$ cat config.mk
export PLATFORM = ihp-sg13g2
export DESIGN_NAME = mux_arbiter_2to1
export DESIGN_NICKNAME = d
export VERILOG_FILES = /design/src/rtl/muxarb_pkg.sv /design/src/rtl/muxarb_lane_fifo.sv /design/src/rtl/mux_arbiter_2to1.sv
export SDC_FILE = /design/constraint.sdc
export NUM_CORES = 1
export LEC_CHECK = 0
export BUFFER_PORTS_ARGS = -buffer_cell sg13g2_buf_2
export CAP_MARGIN = 5
export CORE_MARGIN = 20
export CORE_UTILIZATION = 49
export DETAILED_ROUTE_END_ITERATION = 10
export PLACE_DENSITY = 0.74
export SLEW_MARGIN = 30
export SYNTH_ARGS = -nofsm -noshare
export SYNTH_HDL_FRONTEND = slang
export SYNTH_SLANG_ARGS = --single-unit
$ cat constraint.sdc
create_clock -name clk_4f -period 1.35 [get_ports clk_4f]
set_clock_uncertainty 0.1 [all_clocks]
set_input_delay 0.135 -clock clk_4f [delete_from_list [all_inputs] [get_ports clk_4f]]
set_output_delay 0.135 -clock clk_4f [all_outputs]
set_load 0.01 [all_outputs]
$ cat src/rtl/muxarb_pkg.sv
// Shared definitions for the L2 2-to-1 byte mux arbiter.
// Contents:
//   DEF_DATA_W  - default lane/output data width
//   CNT_W       - width of the optional grant counters
//   out_state_e - output stage FSM encoding
//   LANE0/LANE1 - lane index constants
//   rr_pick     - round-robin lane choice when both lanes are pending
package muxarb_pkg;

    localparam int DEF_DATA_W = 8;
    localparam int CNT_W      = 16;

    typedef enum logic {
        OUT_EMPTY = 1'b0,
        OUT_VALID = 1'b1
    } out_state_e;

    localparam logic LANE0 = 1'b0;
    localparam logic LANE1 = 1'b1;

    // With both lanes pending, the lane that did not win last time goes next.
    function automatic logic rr_pick(input logic last_grant);
        return (last_grant == LANE0) ? LANE1 : LANE0;
    endfunction

endpackage

$ cat src/rtl/muxarb_lane_fifo.sv
// Per-lane synchronous FIFO.
// Ports:
//   clk_i    - clock
//   rst_i    - synchronous active-high reset; discards all contents
//   push_i   - write data_i (ignored when full)
//   data_i   - write data
//   pop_i    - drop the head entry (ignored when empty)
//   head_o   - current head entry (valid when !empty_o)
//   full_o   - count_o == DEPTH
//   empty_o  - count_o == 0
//   count_o  - occupancy, log2(DEPTH)+1 bits
// DEPTH must be a power of two so the pointers wrap naturally.
module muxarb_lane_fifo #(
    parameter int DATA_W = 8,
    parameter int DEPTH  = 4,
    localparam int AW    = $clog2(DEPTH),
    localparam int CW    = AW + 1
) (
    input  logic              clk_i,
    input  logic              rst_i,
    input  logic              push_i,
    input  logic [DATA_W-1:0] data_i,
    input  logic              pop_i,
    output logic [DATA_W-1:0] head_o,
    output logic              full_o,
    output logic              empty_o,
    output logic [CW-1:0]     count_o
);

    logic [DATA_W-1:0] mem_q [DEPTH];
    logic [AW-1:0]     wr_ptr_q, wr_ptr_d;
    logic [AW-1:0]     rd_ptr_q, rd_ptr_d;
    logic [CW-1:0]     count_q,  count_d;
    logic              do_push;
    logic              do_pop;

    assign full_o  = (count_q == CW'(DEPTH));
    assign empty_o = (count_q == '0);
    assign count_o = count_q;
    assign head_o  = mem_q[rd_ptr_q];

    assign do_push = push_i && !full_o;
    assign do_pop  = pop_i && !empty_o;

    always_comb begin
        wr_ptr_d = wr_ptr_q;
        rd_ptr_d = rd_ptr_q;
        count_d  = count_q;
        if (do_push) begin
            wr_ptr_d = wr_ptr_q + AW'(1);
        end
        if (do_pop) begin
            rd_ptr_d = rd_ptr_q + AW'(1);
        end
        // Simultaneous push and pop leaves the occupancy unchanged.
        case ({do_push, do_pop})
            2'b10:   count_d = count_q + CW'(1);
            2'b01:   count_d = count_q - CW'(1);
            default: count_d = count_q;
        endcase
    end

    always_ff @(posedge clk_i) begin
        if (rst_i) begin
            wr_ptr_q <= '0;
            rd_ptr_q <= '0;
            count_q  <= '0;
        end else begin
            wr_ptr_q <= wr_ptr_d;
            rd_ptr_q <= rd_ptr_d;
            count_q  <= count_d;
        end
    end

    // Storage needs no reset: stale entries are unreachable once the
    // pointers and count are cleared.
    always_ff @(posedge clk_i) begin
        if (do_push && !rst_i) begin
            mem_q[wr_ptr_q] <= data_i;
        end
    end

endmodule

$ cat src/rtl/mux_arbiter_2to1.sv
// Round-robin arbiter and registered output stage for the L2 2-to-1 byte mux.
// Two lanes push bytes into per-lane FIFOs; one lane per cycle is granted into
// an output register that holds until the downstream stage accepts it.
//
// Optional feature: define MUXARB_STATS_EN to add saturating per-lane grant
// counters (grant_cnt0/grant_cnt1 ports).
//
// Ports:
//   clk_4f          - sole clock, rising edge
//   reset           - synchronous, active-high
//   in0/valid_bit0  - lane 0 data/valid;   ready0 - lane 0 can accept
//   in1/valid_bit1  - lane 1 data/valid;   ready1 - lane 1 can accept
//   out_ready       - downstream accepts data_out1
//   selector        - lane of the byte in the output stage
//   data_out1       - registered output byte
//   valid_bit_out1  - data_out1 valid
//   grant_cnt0/1    - grant counters (MUXARB_STATS_EN only)
//
// Output FSM:
//   state     | meaning
//   OUT_EMPTY | output register holds no valid byte
//   OUT_VALID | output register holds a byte awaiting out_ready
module mux_arbiter_2to1
    import muxarb_pkg::*;
#(
    parameter int DATA_W     = DEF_DATA_W,
    parameter int FIFO_DEPTH = 4
) (
    input  logic              clk_4f,
    input  logic              reset,
    input  logic [DATA_W-1:0] in0,
    input  logic              valid_bit0,
    output logic              ready0,
    input  logic [DATA_W-1:0] in1,
    input  logic              valid_bit1,
    output logic              ready1,
    input  logic              out_ready,
    output logic              selector,
    output logic [DATA_W-1:0] data_out1,
    output logic              valid_bit_out1
`ifdef MUXARB_STATS_EN
    ,
    output logic [CNT_W-1:0]  grant_cnt0,
    output logic [CNT_W-1:0]  grant_cnt1
`endif
);

    localparam int FW = $clog2(FIFO_DEPTH) + 1;

    out_state_e        state_q, state_d;
    logic [DATA_W-1:0] data_q,  data_d;
    logic              sel_q,   sel_d;
    logic              last_q,  last_d;

    logic [DATA_W-1:0] head0, head1;
    logic              full0, full1;
    logic              empty0, empty1;
    logic [FW-1:0]     count0, count1;
    logic              push0, push1;
    logic              pop0, pop1;
    logic              load_ok;
    logic              grant;
    logic              grant_lane;

    // Readiness is taken from the count; full is implied by it.
    logic unused_full;
    assign unused_full = full0 ^ full1;

    assign ready0 = !reset && (count0 < FW'(FIFO_DEPTH));
    assign ready1 = !reset && (count1 < FW'(FIFO_DEPTH));
    assign push0  = valid_bit0 && ready0;
    assign push1  = valid_bit1 && ready1;

    muxarb_lane_fifo #(
        .DATA_W (DATA_W),
        .DEPTH  (FIFO_DEPTH)
    ) u_fifo0 (
        .clk_i   (clk_4f),
        .rst_i   (reset),
        .push_i  (push0),
        .data_i  (in0),
        .pop_i   (pop0),
        .head_o  (head0),
        .full_o  (full0),
        .empty_o (empty0),
        .count_o (count0)
    );

    muxarb_lane_fifo #(
        .DATA_W (DATA_W),
        .DEPTH  (FIFO_DEPTH)
    ) u_fifo1 (
        .clk_i   (clk_4f),
        .rst_i   (reset),
        .push_i  (push1),
        .data_i  (in1),
        .pop_i   (pop1),
        .head_o  (head1),
        .full_o  (full1),
        .empty_o (empty1),
        .count_o (count1)
    );

    always_comb begin
        load_ok    = (state_q == OUT_EMPTY) || out_ready;
        grant      = 1'b0;
        grant_lane = LANE0;
        if (load_ok) begin
            if (!empty0 && !empty1) begin
                grant      = 1'b1;
                grant_lane = rr_pick(last_q);
            end else if (!empty0) begin
                grant      = 1'b1;
                grant_lane = LANE0;
            end else if (!empty1) begin
                grant      = 1'b1;
                grant_lane = LANE1;
            end
        end
    end

    assign pop0 = grant && (grant_lane == LANE0);
    assign pop1 = grant && (grant_lane == LANE1);

    always_comb begin
        state_d = state_q;
        data_d  = data_q;
        sel_d   = sel_q;
        last_d  = last_q;
        case (state_q)
            OUT_EMPTY: begin
                if (grant) begin
                    state_d = OUT_VALID;
                end
            end
            OUT_VALID: begin
                if (out_ready) begin
                    state_d = grant ? OUT_VALID : OUT_EMPTY;
                end
            end
            default: state_d = OUT_EMPTY;
        endcase
        if (grant) begin
            data_d = (grant_lane == LANE1) ? head1 : head0;
            sel_d  = grant_lane;
            last_d = grant_lane;
        end
    end

    always_ff @(posedge clk_4f) begin
        if (reset) begin
            state_q <= OUT_EMPTY;
            data_q  <= '0;
            sel_q   <= LANE0;
            last_q  <= LANE1;
        end else begin
            state_q <= state_d;
            data_q  <= data_d;
            sel_q   <= sel_d;
            last_q  <= last_d;
        end
    end

    assign valid_bit_out1 = (state_q == OUT_VALID);
    assign data_out1      = data_q;
    assign selector       = sel_q;

`ifdef MUXARB_STATS_EN
    logic [CNT_W-1:0] gcnt0_q, gcnt1_q;

    always_ff @(posedge clk_4f) begin
        if (reset) begin
            gcnt0_q <= '0;
            gcnt1_q <= '0;
        end else begin
            if (pop0 && (gcnt0_q != '1)) begin
                gcnt0_q <= gcnt0_q + CNT_W'(1);
            end
            if (pop1 && (gcnt1_q != '1)) begin
                gcnt1_q <= gcnt1_q + CNT_W'(1);
            end
        end
    end

    assign grant_cnt0 = gcnt0_q;
    assign grant_cnt1 = gcnt1_q;
`endif

endmodule

# After elaboration in Yosys (flattened, before gate mapping)
# Memories as Yosys holds them, arrays and structs flattened. A register that Yosys moved wholly into a read port is not among the register bits.
# Cells that the tools add are included.
word_totals:
  ff_bits: 25
  latch_bits: 0
  ramBits: 64
  romBits: 0
  out_inout_bits: 12
  wordCells: 75
  mem_count: 2
classes:
  addsub: 8
  multipliers: 0
  div_mod_pow: 0
  n_lt_le_gt_ge: 2
  n_eq_ne: 6
  shifts: 0
  muxes: 22
  n_bitwise: 2
  n_reduce_logical: 23
mem_list:
  columns: ["memory", "depth", "width", "read_ports", "rd_clocked_by_memory_dff", "wr", "line_no", "source"]
  rows:
  - ["u_fifo0.mem_q", 4, 8, 1, 1, 1, "muxarb_lane_fifo.sv:30", "logic [DATA_W-1:0] mem_q [DEPTH];"]
  - ["u_fifo1.mem_q", 4, 8, 1, 1, 1, "muxarb_lane_fifo.sv:30", null]
ops:
  columns: ["operator", "n"]
  rows:
  - ["two-way mux 1 bit", 14]
  - ["logical AND 1 bit", 13]
  - ["one-hot mux 3 bit (2 select lines)", 2]
  - ["adder 2 x 1 -> 2 bit, second input constant", 4]
  - ["two-way mux 2 bit", 4]
  - ["two-way mux 8 bit", 1]
  - ["adder 3 x 1 -> 3 bit, second input constant", 2]
  - ["== test 3 bit, second input constant", 2]
  - ["zero test 3 bit", 2]
  - ["less-than comparator 3 bit, second input constant", 2]
  - ["subtractor 3 x 1 -> 3 bit, second input constant", 2]
  - ["zero test 1 bit", 5]
  - ["== test 2 x 1 -> 1 bit, second input constant", 2]
  - ["== test 2 bit, second input constant", 2]
  - ["nonzero test 2 bit", 2]
  - ["NOT 1 bit", 2]
  - ["one-hot mux 1 bit (2 select lines)", 1]
  - ["logical OR 1 bit", 1]

# Depth between registers and ports, before layout
depth:
  ltp_word: 10
  ltp_mapped: 6
  mapped_depth_nobuf: 4

# Hierarchy
# A second synthesis with hierarchy kept.
unflattened:
  hier_cells: 337
  area_unflattened_um2: 8059.6
by_module_without_submodules:
  columns: ["mod", "n_inst", "cells_each", "area_per_inst_um2", "seq_area_each_um2"]
  rows:
  - ["muxarb_lane_fifo at u_fifo1", 1, 133, 3472.8, 2008.5]
  - ["muxarb_lane_fifo at u_fifo0", 1, 135, 3460.1, 2008.5]
  - ["mux_arbiter_2to1", 1, 69, 1126.7, 538.9]

# Worst setup path after synthesis
# OpenSTA, ideal clock, no wires.
synth_timing:
  path_kind: "flip-flop to flip-flop"
  from: "register u_fifo0.count_q[0], in the netlist u_fifo0.count_o[0]"
  to: "register u_fifo1.count_q[1], in the netlist u_fifo1.count_o[1]"
  setup_ns: 0.118
  t_arrival_ns: 0.963
  path_slack_ns: 0.169
  path_stages_with_launch: 6
  n_path_buf: 1
  synth_period_minus_slack_ns: 1.181
  path_cell_list: "dfrbpq_1 > or3_1 > a221oi_1 > buf_2 > mux2_1 > mux2_1"
synth_via:
  elab_chain_len: 9
synth_lines:
  columns: ["item", "line_no", "source"]
  rows:
  - ["from (decl)", "muxarb_lane_fifo.sv:33", "logic [CW-1:0] count_q, count_d;"]
  - ["from (signal assigned)", "muxarb_lane_fifo.sv:71", "count_q <= count_d;"]
  - ["zero test 3 bit (*)", "muxarb_lane_fifo.sv:38", "assign empty_o = (count_q == '0);"]
  - ["zero test 1 bit", "mux_arbiter_2to1.sv:109", "if (!empty0 && !empty1) begin"]
  - ["logical AND 1 bit", "mux_arbiter_2to1.sv:109", null]
  - ["two-way mux 1 bit", "mux_arbiter_2to1.sv:109", null]
  - ["two-way mux 1 bit", "mux_arbiter_2to1.sv:108", "if (load_ok) begin"]
  - ["logical AND 1 bit (*)", "mux_arbiter_2to1.sv:123", "assign pop1 = grant && (grant_lane == LANE1);"]
  - ["logical AND 1 bit (*)", "muxarb_lane_fifo.sv:43", "assign do_pop = pop_i && !empty_o;"]
  - ["== test 2 x 1 -> 1 bit / == test 2 bit (equally long branches)", "muxarb_lane_fifo.sv:56", "case ({do_push, do_pop})"]
  - ["one-hot mux 3 bit (2 select lines) / nonzero test 2 bit (equally long branches)", null, null]
  - ["to (signal assigned)", "muxarb_lane_fifo.sv:71", null]
  - ["to (decl)", "muxarb_lane_fifo.sv:33", null]
# Every way passes the cells marked *; elsewhere a longest branch is shown, timed or not.
# A chain may end at the register's enable or synchronous reset.

# Final worst setup path
layout_timing:
  from: "register u_fifo0.count_q[1], in the netlist u_fifo0.count_o[1]"
  to: "register u_fifo1.count_q[1], in the netlist u_fifo1.count_o[1]"
# Same word-level chain as after synthesis.

==> metrics <==
outcome finished with violations; failing checks max-fanout violations; CTS Buf Count 17; critical path class reg2reg; RSZ-0062 raised after global routing no; Total Wirelength 11,990 µm; Final Hold Fails 0; I/O Pins 33; DR vias 2,700; most frequent CP cell mux2_1; max-fanout violation count 1; crit path buf inv count 1; crit end category flop; Layout area overhead 23.01%; IO Port Bufs 32; Reg2Reg Setup Slack 0.05 ns; peak supply drop 21.15 mV; Final setup viols 0; Hold Path Stages 2; Metal4 wire len 262 µm; maximum clock rate 767.9 MHz; fillers 721; Slowest-stage cell, CP dfrbpq_1; Initial Util 50.81%; Worst Min Path Start data_out1[0]; power per cell area 953.7 nW/µm²; minimum clock period 1.302 ns; initial antenna violation count 0; first-pass GRT wire length 18,840 µm; Total GRT Usage 6.324%; cell family with most CP delay multiplexers; Remaining DRCs 0; most frequent cells in the layout 93 x dfrbpq_1, 93 x tiehi, 68 x mux2_1, 40 x buf_2; reg-to-reg endpoint u_fifo1.count_o[1]; Hold Path Class reg2reg; Via-to-Cell Ratio 5.602; post-DR wirelength/cell 24.87 µm; CP max stage delay 0.22 ns; Reg2Reg Depth 5; Nets 502; Syn Inst Count 306; final hold slack 0.2020 ns; Post-Route Utilization 62.50%; Clock Path Buffers 2; total power 8964 µW; Post-DP HPWL 8621 µm; 1st-iter DRT viols 108; std cell rows 32; crit path launch type flop; Synth area leaders dfrbpq_1 60%, mux2_1 16%, mux4_1 8.0%; die area 27,180 µm²; vias in the first global route 2,929; H-tree depth 4; Final Max Tran Viols 0; Clock Sinks 93; clock root buffer buf_4; core footprint 15,040 µm²; Synth cell types 28; global route overflow 0; Min-Delay Endpoint data_out1[0]; Antenna Cells 0; Max FO, Critical Path 6; top sig layer Metal4; CP Cell Sequence or3_1 -> a221oi_1 -> buf_1 -> mux2_1 -> mux2_1; Reg clk slew, reported paths 0.03 ns; reg2reg start u_fifo0.count_o[1]; die height 164.9 µm; FF+latch count, synth 93; period utilization 96.46%; Avg Cell Area, Syn 24.97 µm²; max_cap viols 0; Pre-antenna DRT Iters 6; top cell type's share of synthesized area 59.63%; sequential area share after synthesis 59.63%; Critical Path RT 1.47 ns; leading area contributor after synthesis dfrbpq_1; largest net degree at the start of global routing 17; synthesis warning total 1; post-place setup slack 0.05240 ns; Post-Syn Area 7640 µm²; TAP cells 0; Static Leak 0.4145 µW; Worst-Skew Late Latency 0.33 ns; routed wl Metal3 5261 µm; setup tns final 0 ns; GPL Wtd Cong 0.4785; setup ws final 0.04779 ns; Worst EP arrival 1.42 ns; share of layout cells above drive strength 1 13.07%; CTS tree built; antenna viol nets, final 0; Metal2 WL 6465 µm; Die X 164.9 µm; actual slew at the worst max-slew pin 0.2933 ns; relative slew slack 88.30%
## area by class of cell
cell class / count / area (µm²) / area share (%)
Inverter: 9 / 48.99 / 0.5212
Multi-Input combinational cell: 185 / 2847 / 30.29
Tie cell: 93 / 675.0 / 7.181
Clock buffer: 17 / 391.9 / 4.170
Clock inverter: 3 / 16.33 / 0.1737
Sequential cell: 93 / 4556 / 48.47
Timing Repair Buffer: 82 / 863.7 / 9.189
## flip-flops by register name, summed over array words and instances (netlist names), 2 cells and up, named ones only
name,cells
u_fifo0.count_o,3
data_out1,8
u_fifo1.count_o,3
u_fifo0.rd_ptr_q,2
u_fifo0.wr_ptr_q,2
u_fifo1.mem_q,32
u_fifo0.mem_q,32
u_fifo1.rd_ptr_q,2
u_fifo1.wr_ptr_q,2
## synthesized netlist by cell type
master     n
or3_1      4
mux2_1    68
buf_2      6
or2_1      2
inv_1      9
o21ai_1    4
nand3b_1   2
nand3_1    5
nor3_2     2
buf_1      9
nor2_1    16
a221oi_1   4
xor2_1     2
tiehi      1
nor2b_1    4
nand4_1    4
nand2_1   16
a21oi_1   13
mux4_1    16
a22oi_1    8
buf_8      2
nor2_2     2
a21o_1     2
xnor2_1    8
nor3_1     2
dfrbpq_1  93
buf_4      1
nand2b_1   1
## through the flow
stage | instances | cell area, µm²
floorplan | 398 | 8308
global placement | 434 | 8602
detailed placement | 434 | 8602
CTS | 474 | 9337
global route | 482 | 9399
finish | 482 | 9399
## timing repair
| action | in CTS | in global routing |
|---|---|---|
| hold buffers | 20 | 0 |
| hold endpoints to repair | 71 | 0 |
| endpoints found under the setup margin | 0 | 10 |
| gates resized for setup | 0 | 2 |
| setup buffers | 0 | 8 |
## power breakdown
part           switching [µW]  internal, µW
Sequential                378          5010
Combinational             852          1160
Clock                     670           900
## per-layer routing
| layer | up-vias | track usage [%] |
|---|---|---|
| Metal1 | 1450 | - |
| Metal2 | 1206 | 15.97 |
| Metal3 | 44 | 10.00 |
| Metal4 | 0 | 0 |
| Metal5 | - | 0 |
## how the worst max path moves through the flow
stage | from | end | slack, ns | cells past startpoint
after floorplan | u_fifo0.count_o[0] | u_fifo1.count_o[1] | 0.17 | 5
after global placement | u_fifo0.count_o[1] | u_fifo1.rd_ptr_q[1] | 0.10 | 6
after detailed placement | u_fifo0.count_o[1] | u_fifo1.count_o[1] | 0.05 | 5
after CTS | u_fifo0.count_o[1] | u_fifo1.rd_ptr_q[1] | 0.04 | 6
after global routing | u_fifo1.count_o[1] | flop | 0.01 | 6
final | u_fifo0.count_o[1] | u_fifo1.count_o[1] | 0.05 | 5
## worst register-to-register path, delay by kind of cell (launching register included)
| kind | cells | stage delay [ns] |
|---|---|---|
| multiplexers | 2 | 0.33 |
| buffers and inverters | 1 | 0.16 |
| AND/OR/NAND/NOR | 1 | 0.21 |
| flip-flops | 1 | 0.22 |
| AO/OA/AOI/OAI | 1 | 0.17 |
## logic make-up after synthesis
| family | after synthesis | share of synthesized area, % |
|---|---|---|
| AO/OA/AOI/OAI | 31 | 4.247 |
| multiplexers | 84 | 24.13 |
| AND/OR/NAND/NOR | 60 | 6.982 |
| buffers and inverters | 27 | 3.016 |
| other | 1 | 0.09499 |
| flip-flops | 93 | 59.63 |
| XOR/XNOR | 10 | 1.900 |
Note: power is estimated with default switching activity, not from simulation.
